## src/rtl/booth4_pkg.sv

```systemverilog
// Shared arithmetic-unit definitions: FSM state codes and the signed-digit
// encoding used by both the Booth multiplier and the SRT4 divider.
package booth4_pkg;

  typedef enum logic [2:0] {
    ST_IDLE = 3'b000,
    ST_WORK = 3'b001,
    ST_DONE = 3'b010
  } state_t;

  // Digit magnitude; the sign travels separately as 'neg'.
  typedef enum logic [1:0] {
    MAG_ZERO = 2'b00,
    MAG_ONE  = 2'b01,
    MAG_TWO  = 2'b10
  } mag_t;

  typedef struct packed {
    logic neg;
    mag_t mag;
  } digit_t;

endpackage

```

## src/rtl/booth4_sel.sv

```systemverilog
// Radix-4 Booth recoder: maps a multiplier bit triplet to a signed digit
// in {-2,-1,0,+1,+2}, expressed as sign plus magnitude.
module booth4_sel
  import booth4_pkg::*;
(
  input  logic [2:0] triplet,
  output logic       neg,
  output logic [1:0] mag
);

  digit_t digit;

  always_comb begin
    digit = '{neg: 1'b0, mag: MAG_ZERO};
    case (triplet)
      3'b001, 3'b010: digit = '{neg: 1'b0, mag: MAG_ONE};
      3'b011:         digit = '{neg: 1'b0, mag: MAG_TWO};
      3'b100:         digit = '{neg: 1'b1, mag: MAG_TWO};
      3'b101, 3'b110: digit = '{neg: 1'b1, mag: MAG_ONE};
      default:        digit = '{neg: 1'b0, mag: MAG_ZERO};
    endcase
  end

  assign neg = digit.neg;
  assign mag = digit.mag;

endmodule

```

## src/rtl/booth4_mul.sv

```systemverilog
// Sequential radix-4 Booth multiplier, one digit per cycle, with a
// valid/ready handshake shared with the SRT4 divider.
module booth4_mul
  import booth4_pkg::*;
#(
  parameter int WID = 8
) (
  input  logic               clk,
  input  logic               rst,
  input  logic [WID-1:0]     multiplicand,
  input  logic [WID-1:0]     multiplier,
  input  logic               sgn,
  input  logic               valid,
  output logic               busy,
  output logic               ready,
  output logic [2*WID-1:0]   product
);

  localparam int N  = WID / 2 + 1;
  localparam int CW = (N > 1) ? $clog2(N) : 1;

  state_t            state;
  state_t            next_state;
  logic [CW-1:0]     cnt;
  logic [WID+1:0]    m_reg;
  logic [WID+1:0]    acc_hi;
  logic [WID+2:0]    breg;

  logic              neg;
  logic [1:0]        mag;
  logic [WID+1:0]    addend;
  logic [WID+1:0]    addend_sel;
  logic [WID+1:0]    sum;
  logic [WID+1:0]    acc_next;
  logic [WID+2:0]    breg_next;
  logic [2*WID-1:0]  prod_next;
  logic [WID+1:0]    m_ext;
  logic [WID+1:0]    b_ext;
  logic              zero_op;

  assign m_ext   = sgn ? {{2{multiplicand[WID-1]}}, multiplicand} : {2'b00, multiplicand};
  assign b_ext   = sgn ? {{2{multiplier[WID-1]}}, multiplier} : {2'b00, multiplier};
  assign zero_op = (multiplicand == '0) || (multiplier == '0);

  booth4_sel u_sel (
    .triplet (breg[2:0]),
    .neg     (neg),
    .mag     (mag)
  );

  // Shift-add step; negation is the inverted addend plus a carry-in of 1.
  always_comb begin
    addend = '0;
    case (mag)
      MAG_ONE: addend = m_reg;
      MAG_TWO: addend = {m_reg[WID:0], 1'b0};
      default: addend = '0;
    endcase
    addend_sel = neg ? ~addend : addend;
    sum        = acc_hi + addend_sel + {{(WID+1){1'b0}}, neg};
    acc_next   = {{2{sum[WID+1]}}, sum[WID+1:2]};
    breg_next  = {sum[1:0], breg[WID+2:2]};
    prod_next  = {acc_next[WID-3:0], breg_next[WID+2:1]};
  end

  always_comb begin
    next_state = ST_IDLE;
    case (state)
      ST_IDLE: begin
        if (valid) next_state = zero_op ? ST_DONE : ST_WORK;
        else       next_state = ST_IDLE;
      end
      ST_WORK: next_state = (cnt == '0) ? ST_DONE : ST_WORK;
      ST_DONE: next_state = ST_IDLE;
      default: next_state = ST_IDLE;
    endcase
  end

  // The product register loads on the edge entering DONE so it is already
  // valid while ready is high, then holds until the next result.
  always_ff @(posedge clk) begin
    if (!rst) begin
      state   <= ST_IDLE;
      cnt     <= '0;
      m_reg   <= '0;
      acc_hi  <= '0;
      breg    <= '0;
      product <= '0;
    end else begin
      state <= next_state;
      case (state)
        ST_IDLE: begin
          if (valid) begin
            acc_hi <= '0;
            cnt    <= CW'(N - 1);
            if (zero_op) begin
              m_reg   <= '0;
              breg    <= '0;
              product <= '0;
            end else begin
              m_reg <= m_ext;
              breg  <= {b_ext, 1'b0};
            end
          end
        end
        ST_WORK: begin
          acc_hi <= acc_next;
          breg   <= breg_next;
          if (cnt == '0) product <= prod_next;
          else           cnt     <= cnt - 1'b1;
        end
        default: ;
      endcase
    end
  end

  assign busy  = (state == ST_WORK) || (state == ST_DONE);
  assign ready = (state == ST_DONE);

endmodule

```

## config.mk

```make
export PLATFORM = ihp-sg13g2
export DESIGN_NAME = booth4_mul
export DESIGN_NICKNAME = d
export VERILOG_FILES = /design/src/rtl/booth4_pkg.sv /design/src/rtl/booth4_sel.sv /design/src/rtl/booth4_mul.sv
export SDC_FILE = /design/constraint.sdc
export NUM_CORES = 1
export LEC_CHECK = 0
export BUFFER_PORTS_ARGS = -buffer_cell sg13g2_buf_4
export CAP_MARGIN = 20
export CORE_UTILIZATION = 30
export DETAILED_ROUTE_END_ITERATION = 7
export GPL_TIMING_DRIVEN = 0
export HOLD_SLACK_MARGIN = 0.05
export MAX_ROUTING_LAYER = Metal4
export SYNTH_ARGS = -nofsm -noshare
export SYNTH_HDL_FRONTEND = slang
export SYNTH_SLANG_ARGS = --single-unit
```

## constraint.sdc

```tcl
create_clock -name clk -period 2.7 [get_ports clk]
set_clock_uncertainty 0.1 [all_clocks]
set_input_delay 0.27 -clock clk [delete_from_list [all_inputs] [get_ports clk]]
set_output_delay 0.27 -clock clk [all_outputs]
set_load 0.01 [all_outputs]
```

# Word level (Yosys, flattened, before mapping)
# Index checks and enable logic that the tools add are counted.
dict set report word_totals {
  ff_bits 53
  inputBits 20
  out_inout_bits 18
}
dict set report op_classes {
  addsub 3
  eq_ne 14
  n_mux 22
  bitwise_logic 1
  reduce_logical 13
}
# cell n
set op_table {}
lappend op_table {{10-bit 2-to-1 mux} 5}
lappend op_table {{16-bit 2-to-1 mux} 3}
lappend op_table {{10-bit one-hot mux with 2 select lines} 2}
lappend op_table {{16-bit one-hot mux with 2 select lines} 1}
lappend op_table {{11-bit 2-to-1 mux} 2}
lappend op_table {{11-bit one-hot mux with 2 select lines} 1}
lappend op_table {{8-bit logical NOT} 2}
lappend op_table {{3-bit one-hot mux with 2 select lines} 2}
lappend op_table {{3-bit one-hot mux with 4 select lines} 1}
lappend op_table {{10-bit by 1-bit adder with 10-bit output} 1}
lappend op_table {{10-bit adder} 1}
lappend op_table {{10-bit inverter} 1}
lappend op_table {{3-bit by 2-bit equality test with 1-bit output, second input constant} 3}
lappend op_table {{3-bit equality test, second input constant} 3}
lappend op_table {{2-bit != test, second input constant} 4}
lappend op_table {{3-bit by 1-bit equality test with 1-bit output, second input constant} 2}
lappend op_table {{3-bit logical NOT} 2}
lappend op_table {{2-bit 2-to-1 mux} 3}
lappend op_table {{3-bit 2-to-1 mux} 2}
lappend op_table {{2-bit AND reduction} 2}
lappend op_table {{4-bit AND reduction} 1}
lappend op_table {{2-bit OR reduction} 2}
lappend op_table {{3-bit AND reduction} 1}
lappend op_table {{3-bit by 1-bit subtractor with 3-bit output, second input constant} 1}
lappend op_table {{4 further kinds} 5}

# Logic depth before layout (Yosys ltp)
# Gate-level depths: netlist (run 1).
dict set report logic_depth {
  depth_word 11
  ltp_mapped 10
}

# Modules after synthesis
# Synthesis (run 1) repeated with hierarchy kept, for this count alone.
dict set report unflattened {
  cells_unflattened 348
  hier_area_um2 5252.0
}
# module n_inst cells_per_inst area_each_um2 seq_area_each_um2
set modules_own_cells {}
lappend modules_own_cells {booth4_mul 1 342 5192.1 2400.5}
lappend modules_own_cells {booth4_sel 1 6 59.9 0.0}

# Worst setup path before layout (run 1)
# OpenSTA, ideal clock, no wires.
dict set report synth_timing {
  path_kind {register -> register}
  startpoint {reg breg[0]}
  endpoint {reg acc_hi[6]}
  setup_ps 120
  arrival_time_ps 1423
  path_slack_ps 1057
  path_stages_with_launch 8
  period_less_slack_ps 1643
  cell_sequence {dfrbpq_1 xor2_1 a22oi_1 o21ai_1 a21o_1 a21oi_1 or4_1 nand3_1}
}
dict set report synth_via {
  elab_chain_cells 10
  elab_cells_between_ends 17
  classes_between {2 x add/sub; 8 x eq/ne; 4 x mux; 1 x bitwise; 2 x reduce/logical}
}
# element line_no
set synth_lines {}
lappend synth_lines {{start: declaration} booth4_mul.sv:27} ;# logic [WID+2:0] breg;
lappend synth_lines {{start signal: assignment} booth4_mul.sv:102} ;# breg <= {b_ext, 1'b0};
lappend synth_lines {{start signal: assignment} booth4_mul.sv:108} ;# breg <= breg_next;
lappend synth_lines {{3-bit equality test (tied with other cells)} booth4_sel.sv:15} ;# case (triplet)
lappend synth_lines {{2-bit OR reduction} booth4_sel.sv:15}
lappend synth_lines {{3-bit one-hot mux with 4 select lines *} booth4_sel.sv:15}
lappend synth_lines {{2-bit equality test or 2-bit by 1-bit equality test with 1-bit output (tied branches)} booth4_mul.sv:54} ;# case (mag)
lappend synth_lines {{10-bit one-hot mux with 2 select lines} booth4_mul.sv:54}
lappend synth_lines {{10-bit inverter} booth4_mul.sv:59} ;# addend_sel = neg ? ~addend : addend;
lappend synth_lines {{10-bit 2-to-1 mux} booth4_mul.sv:59}
lappend synth_lines {{10-bit adder} booth4_mul.sv:60} ;# sum = acc_hi + addend_sel + {{(WID+1){1'b0}}, neg};
lappend synth_lines {{10-bit by 1-bit adder with 10-bit output *} booth4_mul.sv:60}
lappend synth_lines {{10-bit one-hot mux with 2 select lines *} booth4_mul.sv:91} ;# case (state)
lappend synth_lines {{end signal: assignment} booth4_mul.sv:107} ;# acc_hi <= acc_next;
lappend synth_lines {{end: declaration} booth4_mul.sv:26} ;# logic [WID+1:0] acc_hi;
# Every way passes the cells marked *; elsewhere a longest branch is shown, timed or not.
# A chain may end at the register's enable or synchronous reset.

# Worst setup path after layout (run 1)
dict set report layout_timing {
  startpoint {reg breg[2]}
  endpoint {reg product[15]}
}
dict set report layout_via {
  elab_chain_cells 11
  elab_cells_between_ends 18
  classes_between {2 x add/sub; 8 x eq/ne; 5 x mux; 1 x bitwise; 2 x reduce/logical}
}
# element line_no
set layout_lines {}
lappend layout_lines {{3-bit equality test (tied with other cells)} booth4_sel.sv:15}
lappend layout_lines {{2-bit OR reduction} booth4_sel.sv:15}
lappend layout_lines {{3-bit one-hot mux with 4 select lines *} booth4_sel.sv:15}
lappend layout_lines {{2-bit equality test or 2-bit by 1-bit equality test with 1-bit output (tied branches)} booth4_mul.sv:54}
lappend layout_lines {{10-bit one-hot mux with 2 select lines} booth4_mul.sv:54}
lappend layout_lines {{10-bit inverter} booth4_mul.sv:59}
lappend layout_lines {{10-bit 2-to-1 mux} booth4_mul.sv:59}
lappend layout_lines {{10-bit adder} booth4_mul.sv:60}
lappend layout_lines {{10-bit by 1-bit adder with 10-bit output *} booth4_mul.sv:60}
lappend layout_lines {{16-bit 2-to-1 mux *} booth4_mul.sv:109} ;# if (cnt == '0) product <= prod_next;
lappend layout_lines {{16-bit one-hot mux with 2 select lines *} booth4_mul.sv:91}
lappend layout_lines {{end signal: assignment} booth4_mul.sv:109}
lappend layout_lines {{end: declaration} booth4_mul.sv:16} ;# output logic [2*WID-1:0] product
# Every way passes the cells marked *; elsewhere a longest branch is shown, timed or not. The select of a mux whose other input is x is not followed.

==> results.md, run 1 <==
- The die is 168 µm wide.
- In the routed design, unresolved DRC markers number 0.
- Dividing the detail-routed wire length by the instance count gives 23.6 µm.
- The detailed router finished its first iteration with 208 violations.
- The worst path in the final design needs a cycle of 2.14 ns, including I/O delays and setup.
- Clock latency on the worst-skew pair, taken at its later pin, is 0.24 ns.
- The worst reg2reg path depth is 11.
- The number of max-slew violations in the final report is 0.
- Buffers inserted during clock tree synthesis total 9.
- The final setup violation count is 0.
- The Metal4 wire length is 450 µm.
- For this design the top-level I/O count stands at 38.
- The routed wire length is 11400 µm.
- Hold repair after CTS inserted 0 buffers.
- The xor and xnor fraction of the mapped netlist area is 2.19%.
- The net total in the final layout is 499.
- After detailed placement, the total cell area comes to 6290 µm².
- Counting every sink on the clock net gives 49.
- The synthesized design contains 49 register bits.
- Hold is met by 0.0994 ns.
- The combinational family with the most area after synthesis is simple AND/OR/NAND/NOR gates.
- The number of cells upsized or downsized after cts is 0.
- In the layout the commonest cells are sg13g2_dfrbpq_1, sg13g2_tiehi, sg13g2_buf_4.
- At the pin with the least slew margin, the transition time is 0.456 ns.
- The number of max-fanout violations in the final report came to 0.
- The leakage power figure is 681 nW.
- The floorplan step defined a die boundary enclosing 28200 µm².
- The ratio of routed vias to standard cells is 5.85.
- The final hold violation count is 0.
- For this run, the number of Yosys warnings is 1.
- Timing analysis after detailed placement gives a worst setup slack of 0.589 ns.
- Summing the areas of all compound-gate instances in the mapped netlist gives 19.6% of the synthesized area.
- The flip-flop count of the largest register after layout is 16.
- Once the floorplan was initialized, standard cells occupied 31.1% of the core.
- The first global-routing pass estimated 18600 µm of wire.
- The combined global-route utilization of all metal layers is 8.06%.
- The worst vdd rail ir drop is 0.00232 V.
- The average size of a mapped cell is 14.4 µm².
- After legalization and detailed placement, the total HPWL measured 9290 µm.
- The tapcell count is 0.
- Max-cap violations in this run came to 0.
- Entering global routing, the biggest net connects 9 pins.
- The top fanout value on the critical path is 8.
- In this run the core area contains 34 standard-cell rows.
- In this run the tightest slew margin relative to its limit is 81.8%.
- TritonCTS built the clock tree.
- Setup repair after global routing left no endpoint under its margin.
- In this run, distinct cell masters in the synthesized netlist total 28.
- The endpoint kind of the worst setup timing path is a register.
- The post-CTS setup buffer count is 0.
- The startpoint identified for the worst register-to-register timing path is breg[2].
- The run finished with clean final reports.
- The H-tree generated during clock tree synthesis spans 3 levels.
- Across all setup checks in the final design, the least slack found is 0.560 ns.
- The basic-gate share of the synthesized area counting and, or, nand and nor cells is 28.0%.
- Synthesis produced 367 cells.
- The number of cells on the worst hold path is 3.
- The clock passes through at most 2 buffers.
- The final instance area is 6460 µm².
- The floorplan step defined a core boundary enclosing 17000 µm².
- The fmax is 0.467 GHz.
- After synthesis the cells add up to 5290 µm².
- The share of the clock period used by the worst path after layout is 79.3%.
- The final route contains 2830 vias.
- After filler insertion, the fill cell instance count of the layout stands at 1137.
- In this run the power density over the cells is 240 nW/µm².
- The worst setup path is of the register to register kind.
- The Metal3 wire length is 5150 µm.
- The critical path arrival is 2.16 ns.
- The layout overhead on the synthesized area is 22.1%.
- The total power draw is 0.00155 W.
- The count of nets left with antenna violations once routing finished came out at 0.
- For this run, the register share of the synthesized area comes to 45.4%.
- The tightest min-delay check is of the input pin to register type.
- The portion of netlist area occupied by mux cells is 0%.
- The post-route netlist has 10.3% of its cells at a drive strength greater than 1.
- The final weighted congestion of routability-driven global placement is 0.642.
- The setup check on the worst reg-to-reg path leaves a slack of 0.56 ns.
- The vertical die dimension is 168 µm.
- STA classifies the critical path startpoint as a register.
- The first-pass detailed-route iteration total is 4.
- The repair_antennas step left the layout with diodes totalling 0.
- The critical register-to-register path endpoint is product[15].
- The cell sitting at the root of the clock tree is a sg13g2_buf_4.
- The data required time of the worst path is 2.72 ns.
- The path with the worst hold slack has its endpoint at m_reg[1].
- The number of global-route vias before repair came to 2922.
- The startpoint of the tightest hold check path is multiplicand[1].
- The sum of negative setup slack is 0 ns.
- In the final routing, the length of wire on Metal2 measures 5830 µm.
- In this run the tool buffered the top-level ports with 37 buffer cells.
- After clock tree synthesis, the clock-pin slew on the worst setup and hold paths is 0.06 ns.
- The initial antenna violation count came to 0.
- After global routing the overflow that remains totals 0.
## critical path, cell delays in order, from the launching register on
cell and delay [ns]:
sg13g2_dfrbpq_1 0.23, sg13g2_buf_2 0.10, sg13g2_buf_1 0.14, sg13g2_buf_2 0.13
sg13g2_buf_1 0.15, sg13g2_o21ai_1 0.09, sg13g2_a22oi_1 0.19, sg13g2_o21ai_1 0.21
sg13g2_a21o_1 0.21, sg13g2_a221oi_1 0.17, sg13g2_xnor2_1 0.19, sg13g2_a21oi_1 0.09
## through the flow
| stage | std cells | utilization (%) |
|---|---|---|
| final | 484 | 38.0 |
| after global routing | 484 | 38.0 |
| after CTS | 484 | 38.0 |
| after detailed placement | 468 | 37.0 |
| after global placement | 452 | 36.3 |
| after floorplan | 415 | - |
## where the power goes
group	internal [W]	switching (W)	total, W
logic	0.0000824	0.000123	0.000206
registers	0.00102	0.0000156	0.00103
clock network	0.000131	0.000182	0.000313
total	0.00123	0.000321	0.00155
## cell families (layout without fill, tap and decap cells)
kind of cell	Yosys count	after routing
compound gates	101	101
xor+xnor	8	8
buf+inv	40	109
flops	49	49
other cells	1	49
simple gates	168	168
## layout make-up
class,count,area (µm²),share of cell area [%]
multi-input combinational,277,2640,40.8
tie,49,356,5.50
buffer,15,112,1.74
clock inverter,7,38.1,0.590
timing repair buffer,53,653,10.1
inverter,25,136,2.11
sequential,49,2400,37.1
clock buffer,9,131,2.02
## synthesized netlist by cell type
master / n / area share (%)
sg13g2_dfrbpq_1: 49 / 45
sg13g2_nor2_1: 36 / 4.9
sg13g2_a21oi_1: 32 / 5.5
sg13g2_nand2_1: 31 / 4.3
sg13g2_o21ai_1: 29 / 5.0
sg13g2_inv_1: 25 / 2.6
sg13g2_nor2b_1: 24 / 4.1
sg13g2_a22oi_1: 21 / 4.3
sg13g2_nand3_1: 15 / 2.6
sg13g2_and2_1: 14 / 2.4
sg13g2_buf_1: 13 / 1.8
sg13g2_nand2b_1: 12 / 2.1
sg13g2_a21o_1: 10 / 2.4
sg13g2_a221oi_1: 9 / 2.5
sg13g2_nor3_1: 8 / 1.4
sg13g2_nor4_1: 6 / 1.2
sg13g2_xor2_1: 6 / 1.6
sg13g2_and3_1: 5 / 1.2
sg13g2_or4_1: 5 / 1.4
sg13g2_nand4_1: 4 / 0.82
sg13g2_or2_1: 3 / 0.51
sg13g2_buf_2: 2 / 0.34
sg13g2_nand3b_1: 2 / 0.48
sg13g2_xnor2_1: 2 / 0.55
sg13g2_nand2_2: 1 / 0.21
sg13g2_nor2_2: 1 / 0.21
sg13g2_or3_1: 1 / 0.24
sg13g2_tiehi: 1 / 0.14
## per-layer routing
layer | track usage, % | vias to the layer above | part of all wire (%)
Metal2 | 14.4 | 1263 | 51
Metal5 | - | - | 0
Metal3 | 9.34 | 67 | 45
Metal1 | - | 1500 | -
Metal4 | 0 | 0 | 3.9
## worst max path at each step
stage                     depth (start not counted)     endpoint  slack [ns]    start
after floorplan                                   7    acc_hi[6]        1.06  breg[0]
after global placement                            7    acc_hi[5]        0.77  breg[1]
after detailed placement                         11    acc_hi[5]        0.59  breg[2]
after CTS                                        11  product[15]        0.56  breg[2]
after global routing                             11  product[15]        0.36  breg[2]
final                                            11  product[15]        0.56  breg[2]
Note: power is estimated with default switching activity, not from simulation.
==> run 2: changes to the inputs <==
clock period = 1.95 ns   (was 2.7 ns; I/O delays follow)
==> results.md, run 2 (synthesis gave the netlist of run 1 again) <==
- The flow ran to the end, and the final reports show no timing, DRC or antenna violations.
- The data required time of the worst path came to 1.96 ns (-0.76 ns).
- The vertical die dimension is 168 µm (unchanged).
- The number of max-fanout violations in the final report was 0 (unchanged).
- The final antenna diode count is 0 (unchanged).
- The class of the most critical setup path is register to register.
- The pre-CTS worst setup slack came to -0.161 ns (-0.750 ns).
- The core area is 17000 µm² (unchanged).
- The critical path arrival is 1.86 ns (-0.30 ns).
- The tapcell count is 0 (unchanged).
- The die width was 168 µm (unchanged).
- The area of the multi-input gates is 2680 µm² (+1.5%).
- The number of buffers created by CTS is 9 (unchanged).
- The count of buffer and inverter cells on the critical path is 4 (unchanged).
- The gate family responsible for the most delay along the worst path is buffers and inverters.
- The post-detailed-placement half-perimeter wirelength is 9290 µm (unchanged).
- The remaining design rule violation count is 0 (unchanged).
- The net total in the final layout is 526 (+5.4%).
- The sort of element at the start of the critical path is a register.
- The tree is rooted in a sg13g2_buf_4.
- The final setup violation count is 0 (unchanged).
- The area of the die came to 28200 µm² (unchanged).
- The filler cell count is 1120 (-1.5%).
- The share of the clock period used by the worst path after layout is 95.1% (+16 points).
- The initial antenna violation count is 0 (unchanged).
- The final critical path time including I/O delays and setup is 1.85 ns (-0.286 ns).
- The worst vdd rail ir drop is 0.00302 V (+30%).
- The final weighted congestion of routability-driven global placement is 0.642 (unchanged).
- The non-filler instance count after layout is 511 (+5.6%).
- The total number of placement rows was 34 (unchanged).
- The top fanout value on the critical path is 8 (unchanged).
- The insertion delay of the later-clocked pin in the worst-skew pair came to 0.24 ns (about the same).
- The clock transition at the register clock pins on the worst setup and hold paths after CTS is 0.05 ns (about the same).
- Compared with the post-synthesis result, the final layout area differs by 28.5%.
- The first-pass detailed-route iteration total is 4 (unchanged).
- The Metal3 wire length is 5290 µm (+2.7%).
- The number of design-rule violations left by the first detailed-router iteration came to 170 (-18%).
- The effective utilization at floorplan was 31.1% (unchanged).
- The most numerous cell type found on the critical path is sg13g2_buf_1.
- The CTS tree is done.
- The total number of vias is 2953 (+4.3%).
- The highest cell delay on the worst timing path came to 0.26 ns (+0.03 ns).
- The per-cell routed wire length is 23.2 µm (-1.6%).
- The routed length on Metal2 is 6230 µm (+6.7%).
- The count of clock tree sinks is 49 (unchanged).
- The number of maximum-capacitance violations is 0 (unchanged).
- Among all stages on the critical path, the largest delay is contributed by sg13g2_dfrbpq_1.
- The final hold violation count came to 0 (unchanged).
- The number of max-slew violations in the final report is 0 (unchanged).
- The combined global-route utilization of all metal layers is 8.17% (+0.12 points).
- The library cell used most frequently in the layout, excluding fill and tap cells, is sg13g2_tiehi.
- The top cell types in the final layout, fill and taps aside, are sg13g2_tiehi, sg13g2_dfrbpq_1, sg13g2_buf_4.
- The remaining antenna violation count after routing is 0 (unchanged).
- The remaining global-route overflow is 0 (unchanged).
- The endpoint kind of the worst setup timing path is a register.
- The global-route wire length before repair came to 19000 µm (+1.9%).
- The post-route worst hold slack was 0.0765 ns (-0.0228 ns).
- The cell area power density is 321 nW/µm² (+34%).
- The number of buffers added on ports is 37 (unchanged).
- The clock tree buffer depth came to 2 (unchanged).
- The flip-flop count of the largest register after layout is 16 (unchanged).
- Walking the worst path, the cells encountered are nor2_2 > buf_1 > nand2b_1 > nand4_1 > buf_2 > o21ai_1 > buf_1 > buf_1 > a21o_1 > and3_1 > o21ai_1 > a21oi_1.
- In this run the worst hold path is classified as input pin to register.
- The worst setup margin is 0.0957 ns (-0.464 ns).
- The fmax is 0.539 GHz (+15%).
- The routed wire length came to 11900 µm (+3.8%).
- The area occupied by registers was 2400 µm² (about the same).
- The total power draw is 0.00218 W (+41%).
- The remaining max-slew budget at the tightest pin was 81.5% (-0.28 points).
- The leakage power figure was 665 nW (-2.4%).
- The Metal4 wire length came to 359 µm (-20%).
- The maximum number of pins on one net before global-route repair is 9 (unchanged).
- The transition time at the pin with the least slew margin is 0.463 ns (+0.00714 ns).
- The cell total after placement came to 468 (unchanged).
- The ratio of routed vias to standard cells is 5.78 (-1.2%).
- The top-level I/O count is 38 (unchanged).
- The number of global-route vias before repair is 2973 (+1.7%).
- The utilization of the core after routing was 40.0% (+2.0 points).
- The highest layer touched by signal routing is Metal4.
- The count of H-tree levels built during CTS is 3 (unchanged).
- The fraction of final layout cells with drive strength greater than 1 came to 12.9% (+2.6 points).
run 2: cell type report:
type                       instances  share of cell area (%)
sequential                        49                    35.3
clock buffer                       9                    1.92
buffer                            15                    1.65
inverter                          25                    2.00
tie                               49                    5.23
timing repair buffer              80                    14.0
clock inverter                     7                   0.560
multi-input combinational        277                    39.3
run 2: worst paths after layout:
path / endpoint / slack, ns / depth (start not counted) / startpoint
setup / recovery: product[11] / 0.1 / 12 / breg[1]
hold / removal: m_reg[8] / 0.08 / 3 / sgn
setup reg to reg: product[11] / 0.1 / 12 / breg[1]
hold reg to reg: product[13] / 0.20 / 2 / product[13]
run 2: routing by layer:
metal | global-route usage [%] | up-vias
Metal3 | 9.43 | 56
Metal1 | - | 1555
Metal2 | 14.7 | 1342
Metal4 | 0 | 0
Metal5 | - | -
run 2: power by group:
group	switching, W	internal [W]	total [W]
registers	0.0000219	0.00141	0.00143
clock network	0.000252	0.000182	0.000434
logic	0.000182	0.000136	0.000318
total	0.000456	0.00173	0.00218
run 2: timing repair:
action | 4_1_cts | 5_1_grt
resized for setup | 4 | 12
setup buffers | 8 | 12
hold buffers | 7 | 0
hold endpoints to repair | 7 | 0
setup endpoints to repair | 19 | 21
pin swaps | 6 | 12
run 2: worst min-delay path, delay by kind of cell:
family	cells	cell delay, ns
compound gates	1	0.08
buf+inv	2	0.11
run 2: per-stage QoR:
stage	cell area, µm²	TNS, ns
after floorplan	5640	0
after global placement	6180	0
after detailed placement	6290	-1.28
after CTS	6650	0
after global routing	6800	-0.0592
final	6800	0
==> run 3: changes to the inputs <==
==> constraint.sdc (replaced) <==
create_clock -name clk -period 1.95 [get_ports clk]
set_clock_uncertainty 0.1 [all_clocks]
set_input_delay 0 -clock clk [delete_from_list [all_inputs] [get_ports clk]]
set_output_delay 0 -clock clk [all_outputs]
set_load 0.01 [all_outputs]
==> results.md, run 3 (synthesis gave the netlist of run 1 again) <==
- The critical path in this run is classified as register to register.
- The final weighted congestion of routability-driven global placement is 0.642 (unchanged).
- The data required time of the worst path is 1.96 ns (about the same).
- The number of maximum-capacitance violations is 0 (unchanged).
- The pre-CTS worst setup slack is -0.161 ns (unchanged).
- The critical path arrival is 1.86 ns (about the same).
- The top-level I/O count is 38 (unchanged).
- Traced cell by cell, the critical path runs through nor2_2 > buf_1 > nand2b_1 > nand4_1 > buf_2 > o21ai_1 > buf_1 > buf_1 > a21o_1 > and3_1 > o21ai_1 > a21oi_1.
- The highest cell delay on the worst timing path is 0.26 ns (about the same).
- The share of the clock period used by the worst path after layout is 94.8% (-0.30 points).
- The number of global-route vias before repair came to 3046 (+2.5%).
- The most numerous cell type found on the critical path is sg13g2_buf_1.
- The area of the die is 28200 µm² (unchanged).
- The endpoint kind of the worst setup timing path is a register.
- The worst setup margin is 0.102 ns (+0.00580 ns).
- The count of clock tree sinks is 49 (unchanged).
- The switching power as a share of total power is 20.9% (about the same).
- The number of max-slew violations in the final report was 0 (unchanged).
- The flip-flop count of the largest register after layout is 16 (unchanged).
- The maximum number of pins on one net before global-route repair is 9 (unchanged).
- The remaining global-route overflow is 0 (unchanged).
- The number of max-fanout violations in the final report is 0 (unchanged).
- The layout overhead on the synthesized area is 34.2%.
- The routed wire length is 12000 µm (+0.91%).
- The total number of vias was 3012 (+2.0%).
- TritonCTS built the clock tree.
- Leaving out fill and tap cells, the most frequent cell in the layout is sg13g2_tiehi.
- The vertical die dimension is 168 µm (unchanged).
- The kind of path behind the tightest hold check is register to register.
- The reg2reg setup slack is 0.10 ns (about the same).
- The first-pass detailed-route iteration total is 4 (unchanged).
- The fmax came to 0.541 GHz (+0.31%).
- The final critical path time including I/O delays and setup came to 1.85 ns (-0.00580 ns).
- The final hold violation count came to 0 (unchanged).
- The final antenna diode count is 0 (unchanged).
- The net total in the final layout is 543 (+3.2%).
- The top cell types in the final layout, fill and taps aside, are sg13g2_tiehi, sg13g2_dfrbpq_1, sg13g2_buf_4.
- The initial antenna violation count is 0 (unchanged).
- The cell-internal power is 0.00175 W (+1.3%).
- The number of buffers added on ports is 37 (unchanged).
- The count of H-tree levels built during CTS is 3 (unchanged).
- The combined global-route utilization of all metal layers is 8.24% (+0.063 points).
- The global-route wire length before repair was 19200 µm (+1.5%).
- The number of buffers created by CTS is 9 (unchanged).
- The transition time at the pin with the least slew margin is 0.449 ns (-0.0141 ns).
- The worst setup path is launched from a register.
- The clock network fraction of total power is 19.7% (-0.2 points).
- The number of design-rule violations left by the first detailed-router iteration was 188 (+11%).
- The remaining antenna violation count after routing came to 0 (unchanged).
- The leakage power figure came to 654 nW (-1.6%).
- The clock tree buffer depth was 2 (unchanged).
- The total power draw is 0.00221 W (+1.3%).
- The remaining design rule violation count came to 0 (unchanged).
- The combinational share of power was 15.6% (+1.0 points).
- The critical path's slowest cell is sg13g2_dfrbpq_1.
- The core area was 17000 µm² (unchanged).
- The insertion delay of the later-clocked pin in the worst-skew pair is 0.25 ns (about the same).
- The total cell area at the placement stage is 6290 µm² (unchanged).
- The final instance area is 7100 µm² (+4.4%).
- The final setup violation count is 0 (unchanged).
- The utilization of the core after routing was 41.7% (+1.8 points).
- The part of the total power dissipated in sequential elements is 64.8% (-0.8 points).
- The cell sitting at the root of the clock tree is a sg13g2_buf_4.
- The tapcell count is 0 (unchanged).
- The cell total after placement is 468 (unchanged).
- The post-detailed-placement half-perimeter wirelength came to 9290 µm (unchanged).
- The remaining max-slew budget at the tightest pin was 82.1% (+0.56 points).
- The die width is 168 µm (unchanged).
- The per-cell routed wire length was 22.7 µm (-2.3%).
- The power spent charging and discharging nets was 0.000461 W (+1.3%).
- The effective utilization at floorplan is 31.1% (unchanged).
- The clock transition at the register clock pins on the worst setup and hold paths after CTS is 0.05 ns (about the same).
- The top fanout value on the critical path came to 8 (unchanged).
- The ratio of routed vias to standard cells came to 5.70 (-1.3%).
- The worst vdd rail ir drop is 0.00321 V (+6.2%).
- The flow ran to the end, and the final reports show no timing, DRC or antenna violations.
- The non-filler instance count after layout is 528 (+3.3%).
- The total number of placement rows is 34 (unchanged).
- The fraction of final layout cells with drive strength greater than 1 came to 13.1% (+0.15 points).
- The cell area power density is 311 nW/µm² (-3.0%).
## run 3: cell count changes in the layout (fill, tap and decap cells not counted)
cell	previous run	this run
sg13g2_buf_1	42	41
sg13g2_dlygate4sd3_1	7	25
sg13g2_nor2_1	35	34
sg13g2_nor2_2	2	3
sg13g2_nor2b_1	24	23
sg13g2_nor2b_2	0	1
sg13g2_nor3_1	8	7
sg13g2_nor3_2	0	1
## run 3: metrics by stage
step / hold slack (ns) / setup TNS [ns]
floorplan: 0.0108 / 0
global placement: 0.0825 / 0
detailed placement: 0.0853 / -1.28
CTS: 0.202 / 0
global route: 0.211 / -0.0602
finish: 0.199 / 0
## run 3: final cells by class
class / instances / area [µm²]
multi-input combinational: 277 / 2690
clock inverter: 7 / 38.1
buffer: 15 / 112
sequential: 49 / 2400
fill: 1096 / 9920
inverter: 25 / 136
tie: 49 / 356
clock buffer: 9 / 131
timing repair buffer: 97 / 1240
## run 3: repair_timing
action                                  4_1_cts  5_1_grt
setup buffers                                 8       11
pin swaps                                     6       11
hold endpoints to repair                     24        0
endpoints found under the setup margin       19       26
hold buffers                                 25        0
resized for setup                             4       15
## run 3: worst max-delay path: cells and delay by family, from the launching register on
kind	cells	cell delay [ns]
compound gates	4	0.44
buf+inv	4	0.48
flops	1	0.26
simple gates	4	0.44
## run 3: path summary, 6_finish.rpt
| kind | to | from | cells past startpoint |
|---|---|---|---|
| worst max-delay path | product[11] | breg[1] | 12 |
| worst min-delay path | product[13] | product[13] | 2 |
| worst max register to register | product[11] | breg[1] | 12 |
| worst min register to register | product[13] | product[13] | 2 |
## run 3: power by group through the flow
stage	logic, W	clock network [W]	registers, W
5_1_grt	0.000383	0.000494	0.00143
4_1_cts	0.000324	0.000451	0.00143
3_3_place_gp	0.000267	0	0.00145
2_1_floorplan	0.000185	0	0.00145
3_5_place_dp	0.000283	0	0.00145
6_report	0.000344	0.000435	0.00143
## run 3: metal layers
layer | wire, µm | GRT usage [%] | part of all wire [%]
Metal3 | 5220 | 9.33 | 44
Metal5 | 0 | - | 0
Metal4 | 296 | 0 | 2.5
Metal2 | 6470 | 15.0 | 54
